<file path="src/rtl/dbx_decompressor.sv">
// DBX/ZRLE symbol decoder: parses one variable-length symbol per handshake and
// rebuilds delta bit-planes through a running XOR chain, index DATA_W down to 0.
package ebpc_pkg;
  localparam int DATA_W       = 8;
  localparam int BLOCK_SIZE   = 8;
  localparam int MAX_SYMB_LEN = BLOCK_SIZE;
  localparam int LOG2N        = $clog2(BLOCK_SIZE);
  localparam int ZRL_W        = $clog2(DATA_W);
endpackage

module dbx_decompressor
  import ebpc_pkg::*;
(
  input  logic                              clk_i,
  input  logic                              rst_ni,
  input  logic [MAX_SYMB_LEN-1:0]           sym_i,
  input  logic                              sym_valid_i,
  output logic                              sym_ready_o,
  output logic [$clog2(MAX_SYMB_LEN+1)-1:0] sym_len_o,
  output logic [BLOCK_SIZE-2:0]             dbp_o,
  output logic [$clog2(DATA_W+1)-1:0]       dbp_idx_o,
  output logic                              dbp_last_o,
  output logic                              dbp_valid_o,
  input  logic                              dbp_ready_i,
  output logic                              err_o,
  output logic                              dbg_state,
  output logic [$clog2(DATA_W+1)-1:0]       dbg_run_cnt
);
  localparam int PW = BLOCK_SIZE - 1;
  localparam int IW = $clog2(DATA_W + 1);
  localparam int LW = $clog2(MAX_SYMB_LEN + 1);
  localparam logic [IW-1:0] TOP_IDX = IW'(DATA_W);
  localparam logic [IW-1:0] ONE     = IW'(1);
  localparam logic [IW:0]   ONE_W   = (IW+1)'(1);

  typedef enum logic {DEC = 1'b0, RUN = 1'b1} state_t;

  state_t        state;
  logic [PW-1:0] prev;
  logic [IW-1:0] plane_cnt;
  logic [IW-1:0] run_cnt;

  logic [PW-1:0]    dbx;
  logic             force_zero;
  logic [IW:0]      run_len;
  logic [LOG2N-1:0] pos;

  assign pos = sym_i[MAX_SYMB_LEN-6 -: LOG2N];

  always_comb begin
    dbx        = '0;
    force_zero = 1'b0;
    run_len    = '0;
    sym_len_o  = LW'(5);
    if (sym_i[MAX_SYMB_LEN-1]) begin
      dbx       = sym_i[PW-1:0];
      sym_len_o = LW'(BLOCK_SIZE);
    end else if (sym_i[MAX_SYMB_LEN-2]) begin
      run_len   = (IW+1)'(sym_i[MAX_SYMB_LEN-3 -: ZRL_W]) + (IW+1)'(2);
      sym_len_o = LW'(2 + ZRL_W);
    end else if (sym_i[MAX_SYMB_LEN-3]) begin
      run_len   = ONE_W;
      sym_len_o = LW'(3);
    end else begin
      // Bits shifted past the LSB are the "outside the plane" positions.
      case (sym_i[MAX_SYMB_LEN-4 -: 2])
        2'b00:   force_zero = 1'b1;
        2'b01:   dbx = '1;
        2'b11: begin
          dbx       = {1'b1, {(PW-1){1'b0}}} >> pos;
          sym_len_o = LW'(5 + LOG2N);
        end
        default: begin
          dbx       = {2'b11, {(PW-2){1'b0}}} >> pos;
          sym_len_o = LW'(5 + LOG2N);
        end
      endcase
    end
  end

  // Handshakes: a transfer happens in a cycle where valid && ready are both high;
  // the producer keeps valid and payload stable until that cycle.
  logic          out_free, accept, load, ovf;
  logic [PW-1:0] prev_eff, plane;
  logic [IW:0]   remaining, run_take;

  assign out_free    = !dbp_valid_o || dbp_ready_i;
  assign sym_ready_o = (state == DEC) && out_free;
  assign accept      = sym_valid_i && sym_ready_o;
  assign load        = accept || ((state == RUN) && out_free);
  assign prev_eff    = (plane_cnt == TOP_IDX) ? '0 : prev;
  assign remaining   = {1'b0, plane_cnt} + ONE_W;
  assign ovf         = run_len > remaining;
  assign run_take    = ovf ? remaining : run_len;
  assign plane       = ((state == RUN) || force_zero) ? (force_zero && state == DEC ? '0 : prev_eff)
                                                      : (dbx ^ prev_eff);
  assign dbg_state   = state;
  assign dbg_run_cnt = run_cnt;

  always_ff @(posedge clk_i or negedge rst_ni) begin
    if (!rst_ni) begin
      state       <= DEC;
      prev        <= '0;
      plane_cnt   <= TOP_IDX;
      run_cnt     <= '0;
      dbp_o       <= '0;
      dbp_idx_o   <= TOP_IDX;
      dbp_last_o  <= 1'b0;
      dbp_valid_o <= 1'b0;
      err_o       <= 1'b0;
    end else begin
      // Registered, so the pulse lines up with the first plane of a truncated run.
      err_o <= accept && ovf;
      if (dbp_valid_o && dbp_ready_i) dbp_valid_o <= 1'b0;
      if (load) begin
        dbp_o       <= plane;
        dbp_idx_o   <= plane_cnt;
        dbp_last_o  <= (plane_cnt == '0);
        dbp_valid_o <= 1'b1;
        prev        <= plane;
        plane_cnt   <= (plane_cnt == '0) ? TOP_IDX : plane_cnt - ONE;
      end
      case (state)
        DEC: begin
          if (accept && run_take > ONE_W) begin
            run_cnt <= IW'(run_take - ONE_W);
            state   <= RUN;
          end
        end
        RUN: begin
          if (out_free) begin
            run_cnt <= run_cnt - ONE;
            if (run_cnt == ONE) state <= DEC;
          end
        end
        default: state <= DEC;
      endcase
    end
  end
endmodule
</file>
<file path="config.mk">
export PLATFORM = asap7
export DESIGN_NAME = dbx_decompressor
export DESIGN_NICKNAME = d
export VERILOG_FILES = /design/src/rtl/dbx_decompressor.sv
export SDC_FILE = /design/constraint.sdc
export NUM_CORES = 1
export LEC_CHECK = 0
export BUFFER_PORTS_ARGS = -buffer_cell BUFx3_ASAP7_75t_R
export CAP_MARGIN = 10
export CELL_PAD_IN_SITES_DETAIL_PLACEMENT = 1
export CELL_PAD_IN_SITES_GLOBAL_PLACEMENT = 2
export CORE_ASPECT_RATIO = 0.75
export CORE_UTILIZATION = 35
export CORNER = WC
export CTS_CLUSTER_DIAMETER = 15
export CTS_CLUSTER_SIZE = 30
export DETAILED_ROUTE_END_ITERATION = 6
export GPL_TIMING_DRIVEN = 0
export PLACE_DENSITY = 0.78
export SLEW_MARGIN = 20
export SYNTH_ARGS = -nofsm -noshare
export SYNTH_HDL_FRONTEND = slang
export SYNTH_SLANG_ARGS = --single-unit
</file>
<file path="constraint.sdc">
# times in ps, capacitances in fF
create_clock -name clk_i -period 620 [get_ports clk_i]
set_input_delay 31 -clock clk_i [delete_from_list [all_inputs] [get_ports clk_i]]
set_output_delay 31 -clock clk_i [all_outputs]
set_load 2 [all_outputs]
</file>
# Yosys cells after proc, flatten, opt, wreduce, memory -nomap -nowiden
# Index checks and enable logic that the tools add are counted.
[classes]
n_addsub = 5
order_cmp = 2
n_eq_ne = 6
shift = 2
muxes = 29
bitwise_logic = 2
reduce_logical = 16
[ops]
columns = ["cell", "count"]
rows = [
  ["$mux W7", 6],
  ["$mux W4", 8],
  ["$pmux W7 S3", 1],
  ["$shr A7 B3 Y7 const A", 2],
  ["$sub A4 B1 Y4 const B", 3],
  ["$mux W1", 10],
  ["$mux W5", 2],
  ["$pmux W4 S2", 1],
  ["$logic_and A1 B1 Y1", 7],
  ["$xor A7 B7 Y7", 1],
  ["$add A4 B1 Y5 const B", 1],
  ["$gt A5 B1 Y1 const B", 1],
  ["$gt A5 B5 Y1", 1],
  ["$add A3 B2 Y4 const B", 1],
  ["$eq A4 B1 Y1 const B", 1],
  ["$eq A4 B4 Y1 const B", 1],
  ["$logic_not A4 Y1", 1],
  ["$ne A2 B1 Y1 const B", 2],
  ["$logic_or A1 B1 Y1", 3],
  ["$eq A2 B1 Y1 const B", 1],
  ["$eq A2 B2 Y1 const B", 1],
  ["$logic_not A2 Y1", 1],
  ["$pmux W1 S2", 1],
  ["$reduce_and A2 Y1", 1],
  ["other kinds (4)", 4],
]
[totals]
register_bits = 23
input_bits = 12
output_inout_bits = 24
word_cells = 70

# Depth between registers and ports, before layout
# Gate-level depths: netlist (run 1).
[depth]
depth_word = 9
depth_mapped = 12
ltp_nobuf = 8

# Worst setup path before layout (run 1)
# Ideal clock, no wire load.
[synth_timing]
path_kind = "register -> register"
start = "register plane_cnt[1]"
end = "register run_cnt[1], in the netlist dbg_run_cnt[1]"
setup_time_ps = 10.6
arrival_time_ps = 587.2
required_time_ps = 609.4
setup_slack_ps = 22.2
path_stages_with_launch = 12
path_buffers = 4
synth_period_minus_slack_ps = 597.8
cell_sequence = "DFFASRHQNx1 -> BUFx8 -> OR3x1 -> MAJx2 -> AO32x1 -> BUFx6f -> OR4x1 -> AO21x1 -> BUFx6f -> AO21x1 -> OA211x2 -> BUFx6f"
[synth_via]
elab_chain_cells = 7
elab_cells_between_ends = 10
cone_classes = "add/sub (2); order compare (2); eq/ne (1); mux (3); reduce/logical (2)"
[synth_lines]
columns = ["item", "line_no", "source"]
rows = [
  ["start: declaration", "40", "logic [IW-1:0] plane_cnt;"],
  ["start signal: assignment", "121", "plane_cnt <= (plane_cnt == '0) ? TOP_IDX : plane_cnt - ONE;"],
  ["$add A4 B1 Y5 (*)", "92", "assign remaining = {1'b0, plane_cnt} + ONE_W;"],
  ["$gt A5 B5 Y1", "93", "assign ovf = run_len > remaining;"],
  ["$mux W5 (*)", "94", "assign run_take = ovf ? remaining : run_len;"],
  ["$gt A5 B1 Y1", "125", "if (accept && run_take > ONE_W) begin"],
  ["$logic_and A1 B1 Y1", "125", ""],
  ["$ne A2 B1 Y1 (no line)", "n/a", ""],
  ["$reduce_and A2 Y1 (no line)", "n/a", ""],
  ["end signal: assignment", "126", "run_cnt <= IW'(run_take - ONE_W);"],
  ["end signal: assignment", "132", "run_cnt <= run_cnt - ONE;"],
  ["end: declaration", "41", "logic [IW-1:0] run_cnt;"],
]
# Mark *: on every way between the ends. The rest lies on a longest branch, timed or not. The select of a mux whose other input is x is not followed.
# A chain may end at the register's enable or synchronous reset.

# Worst setup path in the final report (run 1)
[layout_timing]
start = "register plane_cnt[1]"
end = "register run_cnt[2], in the netlist dbg_run_cnt[2]"
# The elaborated chain is that of the path after synthesis.

==> results of run 1 <==
area by class of cell:
type	instances	area, sq um
repair buffers	40	3.40
well taps	58	1.69
multi-input cells	163	17.3
plain buffers	22	2.64
clock buffers	4	0.379
fillers	572	47.1
tie cells	23	1.01
flip-flops and latches	23	8.72
inverters	34	1.52
cells by family (layout without fill, tap and decap cells):
kind of cell             Yosys count  in the layout  share of synthesized area (%)
AND/OR/NAND/NOR                   72             72                           22.0
AO/OA/AOI/OAI                     81             81                           30.1
XOR/XNOR                           8              8                           4.30
flip-flops                        23             23                           28.9
adder cells (fa/ha/maj)            2              2                          0.869
buffers and inverters             56            100                           13.8
other                              1             23                          0.145
timing repair:
item,CTS,global route
endpoints found under the hold margin,25,0
setup endpoints to repair,2,0
gates resized for setup,0,0
setup buffers,1,0
hold buffers,6,0
per-layer routing:
metal,share of wire [%],vias up,GRT usage (%)
M7,0,-,0
M6,0,0,0
M5,2.5,0,1.36
M4,6.2,23,1.86
M3,45,90,12.9
M2,46,1375,16.4
M1,-,939,-
flip-flops by register name (all words and copies together), names as in the netlist:
| name | flops |
|---|---|
| prev | 7 |
| dbg_run_cnt | 4 |
| dbp_idx_o | 4 |
| plane_cnt | 4 |
| dbg_state | 1 |
| dbp_last_o | 1 |
| dbp_valid_o | 1 |
| err_o | 1 |
synthesized netlist by cell type (all sizes together):
cell and number:
OA211 6, XNOR2 6, XOR2 2, AO32 5
BUF 22, NOR2 9, AND4 7, NAND2 21
OAI22 3, AO21 25, OR4 3, OAI21 10
AO22 4, OR2 2, AOI21 6, OR3 9
OA31 1, AND5 3, TIEHI 1, DFFASRHQN 23
OA21 16, AO31 2, AND2 9, AOI22 2
AOI211 1, MAJ 2, AND3 9, INV 34
path summary, 6_finish.rpt:
kind / end / slack [ps]
min in group asynchronous: dbp_idx_o[3] / 26
setup / recovery: dbg_run_cnt[2] / 13
setup reg to reg: dbg_run_cnt[2] / 13
max in group asynchronous: plane_cnt[2] / 519
hold reg to reg: dbp_idx_o[0] / 86
hold / removal: dbp_valid_o / 3
worst max-delay path, stage by stage (launching register included):
cell and delay (ps):
DFFASRHQNx1 102, BUFx8 54, OR3x1 62, MAJx2 51, AO32x1 48, BUFx6f 35, OR4x1 61, AO21x1 37
BUFx6f 34, AO21x1 37, OA211x2 59, BUFx6f 27
power by group through the flow:
stage,Clock (mW),Combinational (mW),Sequential (mW)
after global routing,0.0212,0.174,0.0654
after detailed placement,0,0.164,0.0656
after floorplan,0,0.130,0.0641
final,0.0197,0.165,0.0640
after global placement,0,0.164,0.0654
after CTS,0.0202,0.166,0.0642
==> results.py, run 1 <==
metrics = {
    "status": {
        "outcome": "complete, no violations",
    },
    "sta": {
        "worst_slack_ps": 12.9,
        "period_needed_ps": 607,
        "setup_viol": 0,
        "tightest_slew_ps": 157,
        "fmax_ghz": 1.65,
        "fin_skew_ps": 4.55,
        "rsz0062_at_grt": "false",
        "holdWs_ps": 2.91,
        "hold_viol_final": 0,
        "fin_crit_sh_pct": 97.9,
        "slew_headroom_pct": 51.0,
        "drv_slew": 0,
        "fin_setup_tns_ps": 0,
    },
    "final_layout": {
        "final_area_sq_um": 36.6,
        "final_core_utilization_pct": 43.8,
        "drive_above_1_share_pct": 37.2,
        "fin_nets": 322,
        "synthToLayoutAreaGrowth_pct": 21.3,
        "layout_common_cells": "BUFx3, INVx1, AO21x1",
        "final_cells": 367,
        "antennaDiodeCount": 0,
        "final_common_cell": "BUFx3",
    },
    "synth": {
        "avgSynthCellArea_sq_um": 0.124,
        "synth_area_leader_cell": "DFFASRHQNx1",
        "yosys_warnings": 1,
        "ys_ff_latch": 23,
        "syn_area_sq_um": 30.2,
        "synth_area_leaders": "DFFASRHQNx1, AO21x1, NAND2x1, OA21x2, INVx1",
        "synth_top_area_share_pct": 28.9,
        "synthCells": 243,
        "ys_types": 36,
        "ys_seq_area_share_pct": 28.9,
    },
    "clock_network": {
        "htreeDepth": 1,
        "clkSinkCount": 23,
        "clk_path_buf_depth": 2,
        "clock_latency_ps": 78,
        "clock-root-buffer": "BUFx4",
        "numCtsBuffers": 3,
        "clkTransAtPathRegs_ps": 42,
        "cts_tree": "done",
    },
    "die": {
        "boundaryPins": 36,
        "start_util_pct": 36.1,
        "core-area_sq_um": 83.7,
        "die-width_microns": 12.7,
        "dieArea_sq_um": 128,
        "rows": 29,
        "die-height_microns": 10.0,
    },
    "setup_path": {
        "r2r_start": "plane_cnt[1]",
        "cp.required_ps": 701,
        "path_class": "flop to flop",
        "cp-end-kind": "flop",
        "crit_path_start": "plane_cnt[1]",
        "path_max_fanout": 10,
        "start_kind": "flop",
        "cp.arrival_ps": 688,
        "rr_worst_depth": 11,
    },
    "routing": {
        "wl_m2_microns": 311,
        "num_vias": 2427,
        "vias_per_cell": 6.61,
        "firstDrtPassIters": 2,
        "drc": 0,
        "wl_per_cell_microns": 1.85,
        "wl_m4_microns": 42,
        "first_iter_violations": 42,
        "antenna_left": 0,
        "wl_m3_microns": 308,
        "drt_wl_total_microns": 679,
    },
    "grt": {
        "grt_max_degree": 22,
        "grt-ovfl-total": 0,
        "grt_usage_pct": 6.69,
        "grt_pass1_vias": 2351,
        "grt_pass1_wl_microns": 1110,
    },
    "pwr": {
        "leakagePower_nw": 393,
        "pwr-share-seq_pct": 25.8,
        "switchingPower_mw": 0.101,
        "intPower_mw": 0.147,
        "swShare_pct": 40.7,
        "pwr-share-clk_pct": 7.9,
        "power.total_mw": 0.248,
        "p_per_area_mw_per_mm2": 6780,
        "combPwrFrac_pct": 66.3,
        "peakVddDrop_mv": 1.76,
    },
    "flow_run": {
        "cap_violations": 0,
    },
    "place": {
        "routabilityCongestion": 0.508,
        "place_ws_ps": -4.89,
        "post_dp_cell_area_sq_um": 35.8,
        "io_buffers": 33,
        "dp.cells": 356,
        "dp_hpwl_microns": 502,
    },
    "min_path": {
        "holdPathStages": 4,
        "worstHoldStart": "sym_valid_i",
        "min_path_type": "input pin to flop",
    },
}
Power figures use the tool's default switching activity.
==> run 2: changes to the inputs <==
REMOVE_ABC_BUFFERS = 1   (was unset)
==> run 2 against run 1 <==
Effect of this change:
- setup slack better by 1.9 ps
- worst hold slack better by 4.2 ps
- critical path type unchanged
- largest cell class unchanged
- global-route usage down 0.74 points
- largest power group unchanged
- clock power is 6% lower
==> results.py, run 2 (synthesis gave the netlist of run 1 again) <==
metrics = {
    "status": {
        "outcome": "complete, no violations",
    },
    "die": {
        "core-area_sq_um": 83.7,
        "start_util_pct": 36.1,
        "rows": 29,
        "die-width_microns": 12.7,
        "die-height_microns": 10.0,
        "dieArea_sq_um": 128,
        "boundaryPins": 36,
    },
    "pwr": {
        "peakVddDrop_mv": 2.23,
        "p_per_area_mw_per_mm2": 6810,
        "leakagePower_nw": 347,
        "power.total_mw": 0.236,
    },
    "clock_network": {
        "cts_tree": "done",
        "clkSinkCount": 23,
        "clkTransAtPathRegs_ps": 37,
        "numCtsBuffers": 3,
        "clock_latency_ps": 76,
        "clock-root-buffer": "BUFx4",
        "htreeDepth": 1,
        "clk_path_buf_depth": 2,
    },
    "routing": {
        "num_vias": 2293,
        "firstDrtPassIters": 2,
        "first_iter_violations": 31,
        "drt_wl_total_microns": 631,
        "wl_per_cell_microns": 1.79,
        "antenna_left": 0,
        "vias_per_cell": 6.51,
        "drc": 0,
    },
    "min_path": {
        "min_path_type": "input pin to flop",
    },
    "setup_path": {
        "path_max_fanout": 10,
        "cp-end-kind": "flop",
        "path_class": "flop to flop",
        "start_kind": "flop",
        "cp.required_ps": 694,
        "max_stage_delay_ps": 104,
        "cp_common_cell": "AO21x1",
        "crit_slowest_cell": "DFFASRHQNx1",
        "cp.arrival_ps": 680,
        "crit_chain": "BUFx6f, OR3x1, MAJx2, AO32x1, OR4x1, AO21x1, AO21x1, OA211x2",
    },
    "place": {
        "routabilityCongestion": 0.538,
        "io_buffers": 35,
        "dp.cells": 336,
        "place_ws_ps": -71.0,
        "dp_hpwl_microns": 472,
        "post_dp_cell_area_sq_um": 33.3,
    },
    "sta": {
        "tightest_slew_ps": 175,
        "setup_viol": 0,
        "worst_slack_ps": 14.8,
        "drv_slew": 0,
        "holdWs_ps": 7.14,
        "period_needed_ps": 605,
        "fin_skew_ps": 4.36,
        "fin_crit_sh_pct": 97.6,
        "hold_viol_final": 0,
        "slew_headroom_pct": 45.2,
        "fmax_ghz": 1.65,
    },
    "flow_run": {
        "cap_violations": 0,
    },
    "final_layout": {
        "antennaDiodeCount": 0,
        "largest_register": "prev",
        "final_area_sq_um": 34.7,
        "fill_cells": 550,
        "fin_nets": 307,
        "final_cells": 352,
        "synthToLayoutAreaGrowth_pct": 14.9,
        "drive_above_1_share_pct": 34.4,
        "largest_reg_flops": 7,
        "final_common_cell": "BUFx3",
        "layout_common_cells": "BUFx3, INVx1, AO21x1",
    },
    "grt": {
        "grt_pass1_wl_microns": 1010,
        "grt_max_degree": 24,
        "grt-ovfl-total": 0,
        "grt_pass1_vias": 2150,
        "grt_usage_pct": 5.96,
    },
}
==> run 2: layout make-up <==
class | count | area [sq um] | share of cell area [%]
tie cells | 23 | 1.01 | 2.90
flip-flops and latches | 23 | 8.72 | 25.1
inverters | 34 | 1.53 | 4.41
repair buffers | 47 | 4.10 | 11.8
clock buffers | 4 | 0.379 | 1.09
multi-input cells | 163 | 17.3 | 49.8
well taps | 58 | 1.69 | 4.87
==> run 2: worst max-delay path, delay by kind of cell, from the launching register on <==
kind            cells  cell delay, ps
compound gates      4             267
fa+ha+maj           1              52
buf+inv             1              43
flops               1             104
simple gates        2             134
==> run 2: through the flow <==
stage | setup TNS (ps) | utilization (%)
2_1_floorplan | 0 | -
3_3_place_gp | -550 | 39.8
3_5_place_dp | -551 | 39.8
4_1_cts | 0 | 41.2
5_1_grt | -0.0621 | 41.5
6_report | 0 | 41.5
==> run 2: worst paths after layout <==
check / start / end / slack, ps / depth (start not counted)
setup / recovery: plane_cnt[2] / dbg_run_cnt[1] / 15 / 8
hold / removal: sym_valid_i / dbp_valid_o / 7 / 4
setup reg to reg: plane_cnt[2] / dbg_run_cnt[1] / 15 / 8
hold reg to reg: dbp_idx_o[0] / dbp_idx_o[0] / 84 / 1
max in group asynchronous: rst_ni / dbp_idx_o[3] / 519 / 3
min in group asynchronous: rst_ni / prev[1] / 18 / 3
==> run 2: report_power, final <==
part	switching, mW	leakage, nW	internal [mW]
Clock	0.0105	5.89	0.00809
Combinational	0.0751	288	0.0760
Sequential	0.0124	52.9	0.0539
==> run 2: metal layers <==
metal	vias up	wire length, microns	global-route usage (%)
M1	908	-	-
M2	1263	299	15.6
M3	99	278	10.7
M4	23	34	0.960
M5	0	19	1.69
M6	0	0	0
M7	-	0	0
==> run 2: repair_timing <==
| item | in CTS | in global routing |
|---|---|---|
| endpoints found under the setup margin | 11 | 2 |
| hold buffers | 3 | 0 |
| endpoints found under the hold margin | 25 | 0 |
| gates resized for setup | 1 | 0 |
| setup buffers | 6 | 3 |
==> run 3: changes to the inputs <==
--- a/config.mk
+++ b/config.mk
@@ -17,4 +17,5 @@
 export DETAILED_ROUTE_END_ITERATION = 6
 export GPL_TIMING_DRIVEN = 0
+export HOLD_SLACK_MARGIN = 10.0
 export PLACE_DENSITY = 0.78
 export REMOVE_ABC_BUFFERS = 1
==> constraint.sdc (replaced) <==
# times in ps, capacitances in fF
create_clock -name clk_i -period 620 [get_ports clk_i]
set_input_delay 124 -clock clk_i [delete_from_list [all_inputs] [get_ports clk_i]]
set_output_delay 124 -clock clk_i [all_outputs]
set_load 2 [all_outputs]
==> run 3 against run 2 <==
Effect of this change:
- routed wire length unchanged
- setup slack better by 1.5 ps
- worst hold slack better by 44 ps
- clock-buffer cell count unchanged
- core utilization down 0.26 points
- sequential power about the same
- critical endpoint unchanged
- highest routed layer unchanged
==> results.py, run 3 (synthesis gave the netlist of run 1 again) <==
metrics = {
    "status": {
        "outcome": "complete, no violations",
    },
    "routing": {
        "drc": 0,
        "wl_per_cell_microns": 1.81,
        "wl_m4_microns": 36,
        "num_vias": 2281,
        "firstDrtPassIters": 2,
        "wl_m2_microns": 297,
        "first_iter_violations": 35,
        "drt_wl_total_microns": 631,
        "vias_per_cell": 6.54,
        "wl_m3_microns": 278,
        "antenna_left": 0,
    },
    "final_layout": {
        "final_area_sq_um": 34.5,
        "final_core_utilization_pct": 41.2,
        "regArea_sq_um": 8.72,
        "final_common_cell": "BUFx3",
        "fin_nets": 304,
        "synthToLayoutAreaGrowth_pct": 14.2,
        "antennaDiodeCount": 0,
        "largest_reg_flops": 7,
        "fill_cells": 548,
        "layout_common_cells": "BUFx3, INVx1, AO21x1",
        "multi_input_area_sq_um": 17.3,
        "drive_above_1_share_pct": 33.7,
        "largest_register": "prev",
    },
    "place": {
        "post_dp_cell_area_sq_um": 33.3,
        "routabilityCongestion": 0.538,
        "dp_hpwl_microns": 472,
        "io_buffers": 35,
    },
    "grt": {
        "grt_pass1_vias": 2137,
        "grt-ovfl-total": 0,
        "grt_max_degree": 24,
        "grt_usage_pct": 5.95,
        "grt_pass1_wl_microns": 1010,
    },
    "sta": {
        "holdWs_ps": 51.3,
        "hold_viol_final": 0,
        "drv_slew": 0,
        "period_needed_ps": 604,
        "fin_skew_ps": 3.97,
        "setup_viol": 0,
        "tightest_slew_ps": 176,
        "slew_headroom_pct": 44.9,
        "fin_crit_sh_pct": 97.4,
        "fmax_ghz": 1.66,
        "fin_setup_tns_ps": 0,
    },
    "flow_run": {
        "cap_violations": 0,
    },
    "setup_path": {
        "crit_family": "compound AO/OA/AOI/OAI gates",
        "cp.required_ps": 695,
        "crit_slowest_cell": "DFFASRHQNx1",
        "cp-end-kind": "flop",
        "start_kind": "flop",
        "crit_chain": "BUFx6f, OR3x1, MAJx2, AO32x1, OR4x1, AO21x1, AO21x1, OA211x2",
        "cp.arrival_ps": 678,
        "crit_path_start": "plane_cnt[2]",
        "r2r_start": "plane_cnt[2]",
        "critPathBufInv": 1,
        "max_stage_delay_ps": 104,
        "path_class": "flop to flop",
        "cp_common_cell": "AO21x1",
        "path_max_fanout": 10,
    },
    "clock_network": {
        "htreeDepth": 1,
        "clock_latency_ps": 76,
        "clock-root-buffer": "BUFx4",
        "clkTransAtPathRegs_ps": 38,
        "cts_tree": "done",
        "clk_path_buf_depth": 2,
        "numCtsBuffers": 3,
        "clkSinkCount": 23,
    },
    "die": {
        "start_util_pct": 36.1,
        "boundaryPins": 36,
        "die-height_microns": 10.0,
        "rows": 29,
        "dieArea_sq_um": 128,
        "core-area_sq_um": 83.7,
        "die-width_microns": 12.7,
    },
    "pwr": {
        "p_per_area_mw_per_mm2": 6840,
        "peakVddDrop_mv": 2.23,
        "leakagePower_nw": 344,
    },
    "min_path": {
        "min_path_type": "input pin to async pin",
    },
}
run 3: worst register-to-register path, stage by stage (launching register included):
cell and delay, ps:
DFFASRHQNx1 104, BUFx6f 42, OR3x1 66, MAJx2 52, AO32x1 87, OR4x1 71, AO21x1 77, AO21x1 49
OA211x2 55
run 3: layout make-up:
class	instances	share of cell area, %
tie cells	23	2.92
multi-input cells	163	50.1
flip-flops and latches	23	25.3
inverters	34	4.44
repair buffers	44	11.2
clock buffers	4	1.10
well taps	58	4.90
run 3: final timing paths:
path,to,slack (ps),cells after the start
worst max-delay path,dbg_run_cnt[1],16,8
worst min-delay path,prev[1],51,1
worst max register to register,dbg_run_cnt[1],16,8
worst min register to register,dbp_idx_o[0],84,1
max in group asynchronous,plane_cnt[3],503,1
min in group clk_i,dbp_valid_o,73,3
run 3: metrics by stage:
stage / instances / worst slack [ps] / total power, mW
detailed placement: 336 / -71.0 / 0.211
global placement: 336 / -71.0 / 0.210
global route: 349 / -0.0815 / 0.246
CTS: 346 / 8.84 / 0.235
finish: 349 / 16.3 / 0.236
floorplan: 243 / 24.6 / 0.175
run 3: repair_timing:
action,CTS,global route
setup endpoints to repair,11,2
pin swaps,0,0
resized for setup,1,0
endpoints found under the hold margin,0,0
setup buffers,6,3
hold buffers,0,0
run 3: layer usage:
metal / up-vias / global-route usage, % / part of all wire [%]
M2: 1263 / 15.7 / 47
M5: 0 / 1.62 / 2.9
M6: 0 / 0 / 0
M7: - / 0 / 0
M4: 23 / 0.960 / 5.7
M3: 93 / 10.7 / 44
M1: 902 / - / -
run 3: power by group:
part	switching [mW]	total, mW	internal [mW]
clock network	0.0104	0.0185	0.00809
logic	0.0749	0.151	0.0758
registers	0.0125	0.0665	0.0539
total	0.0979	0.236	0.138
